**src/rtl/regfile_write_commit.sv**
```systemverilog
// Write-side driver for the physical register file: in-order FIFO of up to two results per cycle,
// drained two per cycle onto the write ports under commit_allow. Define READ_BYPASS_EN for the bypass lookup.
module regfile_write_commit #(
  parameter int DEPTH  = 8,
  parameter int SEL_W  = 6,
  parameter int DATA_W = 32
) (
  input  logic                         clk,
  input  logic                         reset,
  input  logic                         en,
  input  logic [1:0]                   in_valid,
  output logic                         in_ready,
  input  logic [SEL_W-1:0]             in_sel0,
  input  logic [SEL_W-1:0]             in_sel1,
  input  logic [DATA_W-1:0]            in_data0,
  input  logic [DATA_W-1:0]            in_data1,
  input  logic                         commit_allow,
  output logic [1:0]                   wr_ack,
  output logic [SEL_W-1:0]             wr_sel0,
  output logic [SEL_W-1:0]             wr_sel1,
  output logic [DATA_W-1:0]            wr_data0,
  output logic [DATA_W-1:0]            wr_data1,
  output logic                         wr_commit,
  output logic [$clog2(DEPTH+1)-1:0]   fifo_count,
  input  logic [SEL_W-1:0]             byp_sel,
  output logic                         byp_hit,
  output logic [DATA_W-1:0]            byp_data
);

  localparam int PTR_W = $clog2(DEPTH);
  localparam int CNT_W = $clog2(DEPTH + 1);

  logic [SEL_W-1:0]  memSel  [DEPTH];
  logic [DATA_W-1:0] memData [DEPTH];

  logic [PTR_W-1:0] rdPtr;
  logic [PTR_W-1:0] wrPtr;
  logic [CNT_W-1:0] count;
  logic [CNT_W-1:0] freeSlots;
  logic             lane0Ok;
  logic             lane1Ok;
  logic             doPush;
  logic             doPop;
  logic [1:0]       pushCnt;
  logic [1:0]       popCnt;
  logic [1:0]       ackNext;
  logic [PTR_W-1:0] lane1Ptr;
  logic [PTR_W-1:0] rdPtrNext;

  assign fifo_count = count;
  assign freeSlots  = CNT_W'(DEPTH) - count;
  assign in_ready   = en & (freeSlots >= CNT_W'(2));

  // Writes to r0 are dropped at the door; they never occupy a slot.
  assign lane0Ok   = in_valid[0] & (in_sel0 != '0);
  assign lane1Ok   = in_valid[1] & (in_sel1 != '0);
  assign doPush    = in_ready;
  assign doPop     = en & commit_allow;
  assign pushCnt   = doPush ? ({1'b0, lane0Ok} + {1'b0, lane1Ok}) : 2'd0;
  assign popCnt    = !doPop ? 2'd0 : ((count >= CNT_W'(2)) ? 2'd2 : count[1:0]);
  assign ackNext   = {popCnt == 2'd2, popCnt != 2'd0};
  assign lane1Ptr  = wrPtr + PTR_W'(lane0Ok);
  assign rdPtrNext = rdPtr + PTR_W'(1);

  // Storage carries no reset; occupancy is tracked solely by count.
  always_ff @(posedge clk) begin
    if (doPush) begin
      if (lane0Ok) begin
        memSel[wrPtr]  <= in_sel0;
        memData[wrPtr] <= in_data0;
      end
      if (lane1Ok) begin
        memSel[lane1Ptr]  <= in_sel1;
        memData[lane1Ptr] <= in_data1;
      end
    end
  end

  always_ff @(posedge clk or negedge reset) begin
    if (!reset) begin
      rdPtr     <= '0;
      wrPtr     <= '0;
      count     <= '0;
      wr_ack    <= '0;
      wr_sel0   <= '0;
      wr_sel1   <= '0;
      wr_data0  <= '0;
      wr_data1  <= '0;
      wr_commit <= 1'b0;
    end else if (en) begin
      wrPtr     <= wrPtr + PTR_W'(pushCnt);
      rdPtr     <= rdPtr + PTR_W'(popCnt);
      count     <= count + CNT_W'(pushCnt) - CNT_W'(popCnt);
      wr_ack    <= ackNext;
      wr_commit <= |ackNext;
      if (ackNext[0]) begin
        wr_sel0  <= memSel[rdPtr];
        wr_data0 <= memData[rdPtr];
      end
      if (ackNext[1]) begin
        wr_sel1  <= memSel[rdPtrNext];
        wr_data1 <= memData[rdPtrNext];
      end
    end
  end

`ifdef READ_BYPASS_EN
  logic [DEPTH-1:0]  entryHit;
  logic [DATA_W-1:0] entryData [DEPTH];

  // gi is age order: 0 is the oldest occupied slot.
  for (genvar gi = 0; gi < DEPTH; gi++) begin : g_byp
    logic [PTR_W-1:0] idx;
    assign idx           = rdPtr + PTR_W'(gi);
    assign entryHit[gi]  = (CNT_W'(gi) < count) && (memSel[idx] == byp_sel);
    assign entryData[gi] = memData[idx];
  end

  always_comb begin
    byp_hit  = 1'b0;
    byp_data = '0;
    if (byp_sel != '0) begin
      // Scan oldest to newest so the last match, the youngest write, wins.
      if (wr_ack[0] && (wr_sel0 == byp_sel)) begin
        byp_hit  = 1'b1;
        byp_data = wr_data0;
      end
      if (wr_ack[1] && (wr_sel1 == byp_sel)) begin
        byp_hit  = 1'b1;
        byp_data = wr_data1;
      end
      for (int i = 0; i < DEPTH; i++) begin
        if (entryHit[i]) begin
          byp_hit  = 1'b1;
          byp_data = entryData[i];
        end
      end
    end
  end
`else
  logic unusedBypSel;
  assign unusedBypSel = ^byp_sel;
  assign byp_hit      = 1'b0;
  assign byp_data     = '0;
`endif

endmodule

```
**config.mk**
```make
export PLATFORM = asap7
export DESIGN_NAME = regfile_write_commit
export DESIGN_NICKNAME = d
export VERILOG_FILES = /design/src/rtl/regfile_write_commit.sv
export SDC_FILE = /design/constraint.sdc
export NUM_CORES = 1
export LEC_CHECK = 0
export BUFFER_PORTS_ARGS = -buffer_cell BUFx2_ASAP7_75t_R
export CAP_MARGIN = 40
export CORE_MARGIN = 1
export CORE_UTILIZATION = 35
export CORNER = TC
export DETAILED_ROUTE_END_ITERATION = 10
export SYNTH_ARGS = -nofsm -noshare
export SYNTH_HDL_FRONTEND = slang
export SYNTH_SLANG_ARGS = --single-unit
```
**constraint.sdc**
```tcl
# times in ps, capacitances in fF
create_clock -name clk -period 555 [get_ports clk]
set_input_delay 83.25 -clock clk [delete_from_list [all_inputs] [get_ports clk]]
set_output_delay 83.25 -clock clk [all_outputs]
set_load 5 [all_outputs]
```
* Yosys cells after proc, flatten, opt, wreduce, memory -nomap -nowiden
Memories as Yosys holds them, arrays and structs flattened. A register that Yosys moved wholly into a read port is not among the register bits.
Cells that the tools add are included.
** Storage, ports and cells
- Input bits :: 88
- Output and inout port bits :: 117
- Memories kept :: 2
- Logic and storage cells :: 41
- Bits in writable memories :: 304
- Bits in registers :: 13
** Memories
- memData :: words 8, bits a word 32, read ports 2, clocked after Yosys merged registers in 2, write ports 2, RTL line 34 : logic [DATA_W-1:0] memData [DEPTH];
- memSel :: words 8, bits a word 6, read ports 2, clocked after Yosys merged registers in 2, write ports 2, RTL line 33 : logic [SEL_W-1:0] memSel [DEPTH];
** Cells by class
- Equal/unequal tests :: 1
- Order comparisons :: 2
- Reduce and logical (&&, ||, !) cells :: 10
- Multiplexer cells :: 9
- Add/subtract/negate cells :: 8
- Bitwise logic cells :: 4
** Operator list (number)
- 6-bit nonzero test :: 2
- 4-bit by 2-bit >= comparator with 1-bit output, second input constant :: 2
- 3-bit by 2-bit adder with 3-bit output :: 2
- 1-bit 2-to-1 mux :: 6
- 2-bit 2-to-1 mux :: 3
- 4-bit by 2-bit adder with 4-bit output :: 1
- 1-bit bitwise AND :: 4
- 1-bit logical NOT :: 4
- 2-bit AND reduction :: 2
- 4-bit by 2-bit subtractor with 4-bit output :: 1
- 4-bit subtractor, first input constant :: 1
- 3-bit by 1-bit adder with 3-bit output :: 1
- 3-bit by 1-bit adder with 3-bit output, second input constant :: 1
- 1-bit by 1-bit adder with 2-bit output :: 1
- 2-bit equality test, second input constant :: 1
- 2-bit nonzero test :: 1
- 2-bit OR reduction :: 1

* Depth between registers and ports, before layout
Gate-level depths: netlist (run 1).
- Word-level depth :: 6
- Depth in mapped cells :: 15
- Gate-level depth less buffers :: 10

* Least setup slack after synthesis (run 1)
No wires, ideal clock.
- Kind :: input -> register
- Start :: input port in_sel0[4]
- End :: memory memData[3][12]
- Data required time :: 548.2 ps
- Buffers on the path :: 5
- Setup time :: 6.8 ps
- Setup slack :: 24.0 ps
- Arrival time :: 524.3 ps
- Stages on the path :: 15
- Cell sequence :: BUFx4f OR4x1 OA21x2 BUFx3 BUFx2 XNOR2x2 NOR2x1 AND2x2 FAx1 INVx1 NAND2x1 BUFx2 BUFx2 OR5x1 OA211x2
** RTL lines
- start, declared :: RTL line 13 : input logic [SEL_W-1:0] in_sel0,
- end, declared :: RTL line 34

==> results.json, run 1 <==
{
  "layout_common_cells": "INVx1, OA211x2, DFFHQNx1",
  "sequentialPowerShare": 0.313,
  "finalSetupTns_ps": 0,
  "cp_max_fo": 39,
  "wl_m2_um": 4400,
  "clock-sinks": 392,
  "grt_pass1_vias": 26500,
  "wl_um": 12800,
  "stdcell_count": 3373,
  "core_sq_um": 1060,
  "grt_max_degree": 172,
  "portBuffers": 165,
  "status": "finished clean",
  "final_common_cell": "INVx1",
  "drt_iter0_markers": 1101,
  "period_share": 0.829,
  "ys_warn_count": 1,
  "drv_cap": 0,
  "vias": 32400,
  "dieHeight_um": 34.7,
  "rsz0062_at_grt": "false",
  "clkSlewWorstSetupHoldPaths_ps": 19,
  "clk_latency_ps": 99,
  "arrival_ps": 548,
  "tritoncts": "done",
  "swShare": 0.419,
  "ioPinCount": 205,
  "drive_gt1_frac": 0.299,
  "cts_setup_buffers": 0,
  "numCtsBuffers": 24,
  "grt_remaining_overflow": 0,
  "fmax_mhz": 2170,
  "antenna-diode-count": 0,
  "internal-power_mw": 3.49,
  "startpoint_type": "flop",
  "worstMarginPinSlew_ps": 206,
  "area_growth_pct": 4.87,
  "clock_path_buffers": 3,
  "grt_usage": 0.122,
  "drc": 0,
  "vias_per_cell": 9.60,
  "crit_type": "flop to flop",
  "yosysUniqueCellTypes": 42,
  "peakVddDrop_mv": 6.80,
  "cts_htree_levels": 1,
  "timing.slew.headroom": 0.355,
  "die_x_um": 34.7,
  "p_per_area_nw_per_um2": 15300,
  "required_ps": 643,
  "syn_area_sq_um": 374,
  "num_rows": 120,
  "p_clk_frac": 0.113,
  "postCtsHoldBufs": 0,
  "ctsResizeCount": 0,
  "hpwlAfterDp_um": 7380,
  "maxSlewViolCount": 0,
  "placed_area_sq_um": 381,
  "comb_power_share": 0.574,
  "power_leakage_nw": 301,
  "dp.cells": 3326,
  "start_util": 0.354,
  "p_switching_mw": 2.52,
  "syn_avg_cell_area_sq_um": 0.123,
  "fin_nets": 3146,
  "skew_ps": 8.49,
  "gp_congestion": 0.582,
  "final_area_sq_um": 392,
  "drt_pass1_iterations": 5,
  "end_kind": "flop",
  "die_area_sq_um": 1200,
  "syn_inst": 3043,
  "dr_wl_m3_um": 6170,
  "ys_ff_latch": 392,
  "cts-root-buf": "BUFx8",
  "dr_wl_m4_um": 1740,
  "finalHoldViolations": 0,
  "yosysSeqAreaShare": 0.326,
  "drtAntennaViolNets": 0,
  "holdCritPathClass": "input pin to async pin",
  "fin_crit_ps": 460,
  "grt_pass1_wl_um": 17600,
  "wl_per_cell_um": 3.80,
  "setup_viol": 0
}
metal layers:
metal	vias up	share of wire	track usage
M1	11000	-	-
M2	18100	0.34	0.277
M3	2885	0.48	0.253
M4	379	0.14	0.0317
M5	2	0.039	0.0301
M6	2	0	0
M7	-	0.00023	0
cells in the mapped netlist (all sizes together):
cell type | number | share of area
OR4 | 80 | 0.022
TIELO | 1 | 0.00012
OR2 | 7 | 0.0016
INV | 358 | 0.042
OA21 | 192 | 0.052
OR5 | 38 | 0.012
FA | 4 | 0.0022
OAI22 | 1 | 0.00039
NOR2 | 83 | 0.019
AND2 | 18 | 0.0042
AO32 | 2 | 0.00062
DFFHQN | 304 | 0.24
OA22 | 2 | 0.00078
OAI21 | 4 | 0.0012
TIEHI | 1 | 0.00012
AO211 | 1 | 0.00062
AND3 | 63 | 0.015
OA31 | 41 | 0.024
NAND3 | 3 | 0.0016
AO31 | 1 | 0.00062
AOI21 | 64 | 0.020
OA211 | 321 | 0.10
DFFASRHQN | 88 | 0.089
BUF | 389 | 0.078
OR3 | 121 | 0.028
AND5 | 38 | 0.012
XNOR2 | 9 | 0.0039
AOI22 | 44 | 0.017
AND4 | 125 | 0.034
NAND2 | 202 | 0.047
AO221 | 181 | 0.071
XOR2 | 2 | 0.00086
AO21 | 255 | 0.060
flip-flops by register name (all words and copies together), names as in the netlist:
register	cells
memData	256
memSel	48
wr_data0	32
wr_data1	32
wr_sel0	6
wr_sel1	6
fifo_count	4
rdPtr	3
wrPtr	3
wr_ack	2
final timing paths:
check | from | endpoint | slack, ps | cells past startpoint
worst max-delay path | fifo_count[0]$_DFFE_PN0P_ | memData[3][18]$_DFFE_PP_ | 95 | 11
worst min-delay path | reset | wr_data0[25]$_DFFE_PN0P_ | 6 | 1
worst max register to register | fifo_count[0]$_DFFE_PN0P_ | memData[3][18]$_DFFE_PP_ | 95 | 11
worst min register to register | memData[7][4]$_DFFE_PP_ | memData[7][4]$_DFFE_PP_ | 68 | 2
max in group asynchronous | reset | wr_data1[5]$_DFFE_PN0P_ | 415 | 2
min in group clk | in_data1[22] | memData[4][22]$_DFFE_PP_ | 18 | 2
stage by stage:
| step | utilization | hold WS (ps) | setup slack [ps] | total power [mW] |
|---|---|---|---|---|
| after floorplan | - | 62.1 | 24.0 | 4.79 |
| after global placement | 0.360 | 67.6 | 55.5 | 5.26 |
| after detailed placement | 0.360 | 67.6 | 55.1 | 5.28 |
| after global routing | 0.371 | 6.90 | 83.8 | 6.16 |
| after CTS | 0.370 | 4.29 | 97.3 | 5.94 |
| final | 0.371 | 6.24 | 94.7 | 6.00 |
worst max-delay path, stage by stage, from the launching register on:
cell and delay, ps:
DFFASRHQNx1 91, INVx4 19, OA31x2 52, NAND2x1 33, NOR2x1 27, AND2x2 28, FAx1 24, INVx2 17
NAND2x1 12, BUFx6f 41, OR5x1 54, OA211x2 37
cells by family after synthesis:
kind of cell,after synthesis,share of synthesized area
adders and majority gates,4,0.00218
DFF,392,0.326
buffers and inverters,747,0.120
xor gates and xnor gates,11,0.00476
AOI/OAI and AO/OA,1109,0.349
other,2,0.000234
and+or+nand+nor,778,0.197
layout make-up:
class                           count  area [sq um]
Inverter                          358          15.8
Tap cell                          301          8.78
Clock inverter                     10          1.09
Multi-Input combinational cell   1902           207
Clock buffer                       34          9.07
Sequential cell                   392           122
Fill cell                        5184           665
Tie cell                          121          5.29
Timing Repair Buffer              255          23.2
power groups by stage:
stage               registers (mW)  clock network (mW)  logic [mW]
detailed placement            1.91                   0        3.37
floorplan                     1.86                   0        2.92
global route                  1.90               0.706        3.55
finish                        1.88               0.681        3.44
global placement              1.91                   0        3.36
CTS                           1.88               0.682        3.38
Power figures use the tool's default switching activity.
==> inputs of run 2 (changes only) <==
clock period = 460 ps   (was 555 ps; I/O delays follow)
==> results.json, run 2 (synthesis gave the netlist of run 1 again) <==
{
  "status": "finished clean",
  "p_per_area_nw_per_um2": 18400,
  "cp_max_fo": 15,
  "reg_top3": "memData: 256 flops, memSel: 48 flops",
  "place_ws_ps": 0.508,
  "dieHeight_um": 34.7,
  "regMostFlops": "memData",
  "wl_m2_um": 4560,
  "cts_htree_levels": 1,
  "drt_pass1_iterations": 7,
  "timing.critical_path.mode_cell": "NAND2x1",
  "fin_util": 0.377,
  "grt_remaining_overflow": 0,
  "required_ps": 543,
  "drt_iter0_markers": 1055,
  "worstMarginPinSlew_ps": 255,
  "tritoncts": "done",
  "crit_chain": "OR2x2 > OR3x1 > NAND2x1 > NOR2x1 > AND2x2 > FAx1 > INVx2 > NAND2x1 > BUFx3 > OR5x1 > OA211x2",
  "timing.hold.ws_ps": 4.59,
  "start_util": 0.354,
  "clock-sinks": 392,
  "area_growth_pct": 6.46,
  "layout_common_cells": "INVx1, OA211x2, DFFHQNx1",
  "arrival_ps": 529,
  "drv_cap": 0,
  "final_common_cell": "INVx1",
  "ioPinCount": 205,
  "portBuffers": 165,
  "grt_pass1_vias": 26700,
  "core_sq_um": 1060,
  "worst_slack_ps": 13.6,
  "hpwlAfterDp_um": 7720,
  "clk_latency_ps": 99,
  "wl_um": 13100,
  "cts-root-buf": "BUFx8",
  "dr_wl_m4_um": 2210,
  "setup_viol": 0,
  "fin_crit_ps": 446,
  "slowest_delay_ps": 74,
  "path_delay_family": "simple AND/OR/NAND/NOR gates",
  "nFillCells": 5214,
  "num_rows": 120,
  "crit_type": "flop to flop",
  "grt_max_degree": 155,
  "dp.cells": 3373,
  "vias": 32800,
  "timing.slew.headroom": 0.205,
  "clkSlewWorstSetupHoldPaths_ps": 17,
  "drtAntennaViolNets": 0,
  "grt_pass1_wl_um": 18000,
  "period_share": 0.970,
  "die_area_sq_um": 1200,
  "drive_gt1_frac": 0.313,
  "dr_wl_m3_um": 6020,
  "gp_congestion": 0.578,
  "wl_per_cell_um": 3.81,
  "grt_usage": 0.125,
  "drc": 0,
  "power_leakage_nw": 312,
  "antenna-diode-count": 0,
  "holdCritPathClass": "input pin to flop",
  "numCtsBuffers": 24,
  "die_x_um": 34.7,
  "clock_path_buffers": 3,
  "maxSlewViolCount": 0,
  "finalHoldViolations": 0,
  "stdcell_count": 3432,
  "startpoint_type": "flop",
  "fin_nets": 3205,
  "vias_per_cell": 9.55,
  "cpMaxStageDelayCell": "DFFASRHQNx1",
  "peakVddDrop_mv": 7.12,
  "largest_reg_flops": 256,
  "fmax_mhz": 2240,
  "end_kind": "flop",
  "skew_ps": 9.35,
  "critPathBufInv": 2
}
run 2: final timing paths:
check                                               start                        to  slack, ps  depth (start not counted)
worst max-delay path            fifo_count[2]$_DFFE_PN0P_  memData[3][26]$_DFFE_PP_         14                         11
worst min-delay path                          in_data1[3]   memData[4][3]$_DFFE_PP_          5                          2
worst max register to register  fifo_count[2]$_DFFE_PN0P_  memData[3][26]$_DFFE_PP_         14                         11
worst min register to register    memData[7][2]$_DFFE_PP_   memData[7][2]$_DFFE_PP_         68                          2
max in group asynchronous                           reset      rdPtr[2]$_DFFE_PN0P_        347                          4
min in group asynchronous                           reset  wr_data1[14]$_DFFE_PN0P_         15                          3
run 2: metrics by stage:
step	total power, mW	setup TNS [ps]	cell area [sq um]
floorplan	5.78	-442	379
global placement	6.43	0	386
detailed placement	6.45	0	386
CTS	7.25	0	397
global route	7.51	-0.240	398
finish	7.32	0	398
run 2: timing repair:
item,in CTS,in global routing
resized for setup,0,0
setup buffers,0,3
hold buffers,5,7
hold endpoints to repair,25,12
setup endpoints to repair,0,15
run 2: cell type report:
| cell class | count | area (sq um) | area share |
|---|---|---|---|
| multi-input cells | 1902 | 207 | 0.520 |
| flip-flops and latches | 392 | 122 | 0.307 |
| repair buffers | 314 | 29.0 | 0.0728 |
| inverters | 358 | 15.8 | 0.0396 |
| clock buffers | 35 | 9.33 | 0.0235 |
| well taps | 301 | 8.78 | 0.0221 |
| tie cells | 121 | 5.29 | 0.0133 |
| clock inverters | 9 | 0.991 | 0.00249 |
run 2: power by group:
group          total, mW  leakage [nW]  switching (mW)  internal, mW
clock              0.831          15.4           0.396         0.435
combinational       4.22           212            2.33          1.89
sequential          2.27          85.2           0.345          1.92
run 2: per-layer routing:
| layer | share of wire | track usage |
|---|---|---|
| M5 | 0.023 | 0.0164 |
| M6 | 0.00061 | 0 |
| M3 | 0.46 | 0.244 |
| M4 | 0.17 | 0.0492 |
| M7 | 0 | 0 |
| M2 | 0.35 | 0.299 |
==> inputs of run 3 (changes only) <==
CORE_MARGIN = 1.2   (was 1)
==> results.json, run 3 (synthesis gave the netlist of run 1 again) <==
{
  "min_to": "memData[4][0]$_DFFE_PP_",
  "multi_input_area_sq_um": 207,
  "rsz0062_at_grt": "false",
  "clock_path_buffers": 3,
  "fin_crit_ps": 446,
  "timing.slew.headroom": 0.309,
  "dieHeight_um": 35.1,
  "layout_common_cells": "INVx1, OA211x2, DFFHQNx1",
  "num_rows": 120,
  "peakVddDrop_mv": 7.06,
  "ioPinCount": 205,
  "finalSetupTns_ps": 0,
  "clock-sinks": 392,
  "final_area_sq_um": 397,
  "setup_viol": 0,
  "antenna-diode-count": 0,
  "crit_type": "flop to flop",
  "gp_congestion": 0.586,
  "core_sq_um": 1060,
  "clk_latency_ps": 99,
  "numCtsBuffers": 24,
  "grt_pass1_vias": 26700,
  "grt_pass1_wl_um": 18000,
  "regMostFlops": "memData",
  "dr_wl_m4_um": 2070,
  "hpwlAfterDp_um": 7870,
  "nFillCells": 5224,
  "grt_usage": 0.120,
  "fmax_mhz": 2240,
  "grt_max_degree": 126,
  "status": "finished clean",
  "drc": 0,
  "seq_area_sq_um": 122,
  "r2r-start": "fifo_count[3]$_DFFE_PN0P_",
  "p_per_area_nw_per_um2": 18400,
  "drive_gt1_frac": 0.311,
  "skew_ps": 10.3,
  "start_util": 0.354,
  "holdPathStages": 2,
  "wl_um": 13100,
  "vias": 32800,
  "top_layer": "M6",
  "period_share": 0.970,
  "dr_wl_m3_um": 5950,
  "p_total_mw": 7.30,
  "r2r_cells": 11,
  "drv_cap": 0,
  "worstMarginPinSlew_ps": 221,
  "maxSlewViolCount": 0,
  "wl_m2_um": 4680,
  "timing.hold.ws_ps": 3.60,
  "drt_pass1_iterations": 6,
  "reg_top3": "memData: 256 flops, memSel: 48 flops",
  "grt_remaining_overflow": 0,
  "cts_htree_levels": 1,
  "end_kind": "flop",
  "drtAntennaViolNets": 0,
  "min-delay-start": "in_data1[0]",
  "required_ps": 543,
  "fin_nets": 3195,
  "area_growth_pct": 6.17,
  "placed_area_sq_um": 386,
  "wl_per_cell_um": 3.82,
  "holdCritPathClass": "input pin to flop",
  "final_common_cell": "INVx1",
  "power_leakage_nw": 310,
  "arrival_ps": 529,
  "cp_max_fo": 16,
  "die_area_sq_um": 1230,
  "cts-root-buf": "BUFx8",
  "r2r_end": "memData[3][9]$_DFFE_PP_",
  "startpoint_type": "flop",
  "clkSlewWorstSetupHoldPaths_ps": 22,
  "portBuffers": 165,
  "largest_reg_flops": 256,
  "tritoncts": "done",
  "die_x_um": 35.1,
  "r2r_setup_slack_ps": 14,
  "finalHoldViolations": 0,
  "vias_per_cell": 9.57,
  "drt_iter0_markers": 916
}
-- run 3: worst max-delay path, stage by stage (launching register included) --
cell	delay, ps
DFFASRHQNx1	74
INVx1	29
OR3x1	44
NAND2x1	33
NOR2x1	28
AND2x2	30
FAx1	33
INVx2	19
NAND2x1	33
BUFx4f	44
OR5x1	31
OA211x2	26
-- run 3: what timing repair did --
action	CTS	global route
setup buffers	0	2
setup endpoints to repair	0	13
resized for setup	0	1
hold endpoints to repair	3	5
hold buffers	1	1
-- run 3: metrics by stage --
| step | utilization | instances | setup slack [ps] |
|---|---|---|---|
| floorplan | - | 3162 | -18.7 |
| global placement | 0.365 | 3373 | 6.07 |
| detailed placement | 0.365 | 3373 | 5.38 |
| CTS | 0.375 | 3418 | 9.69 |
| global route | 0.375 | 3422 | 1.17 |
| finish | 0.375 | 3422 | 13.9 |
-- run 3: worst max-delay path by stage --
stage / start / to / slack [ps]
final: fifo_count[3]$_DFFE_PN0P_ / memData[3][9]$_DFFE_PP_ / 14
after global routing: fifo_count[3]$_DFFE_PN0P_ / memData[3][24]$_DFFE_PP_ / 1
after CTS: fifo_count[0]$_DFFE_PN0P_ / memData[3][29]$_DFFE_PP_ / 10
after detailed placement: in_sel0[1] / memData[3][9]$_DFFE_PP_ / 5
after global placement: in_sel0[1] / memData[3][9]$_DFFE_PP_ / 6
after floorplan: in_sel0[4] / memData[3][12]$_DFFE_PP_ / -19
-- run 3: report_power, final --
group,switching [mW],internal [mW]
Sequential,0.355,1.92
Clock,0.389,0.420
Combinational,2.32,1.89
-- run 3: layout make-up --
cell class | instances | area share
multi-input cells | 1902 | 0.521
inverters | 358 | 0.0398
flip-flops and latches | 392 | 0.307
clock buffers | 39 | 0.0234
repair buffers | 304 | 0.0711
clock inverters | 5 | 0.00173
well taps | 301 | 0.0221
tie cells | 121 | 0.0133
-- run 3: routing by layer --
layer,GRT usage,up-vias
M1,-,11100
M2,0.288,18200
M3,0.233,3163
M4,0.0456,324
M5,0.0210,2
M6,0,0
M7,0,-
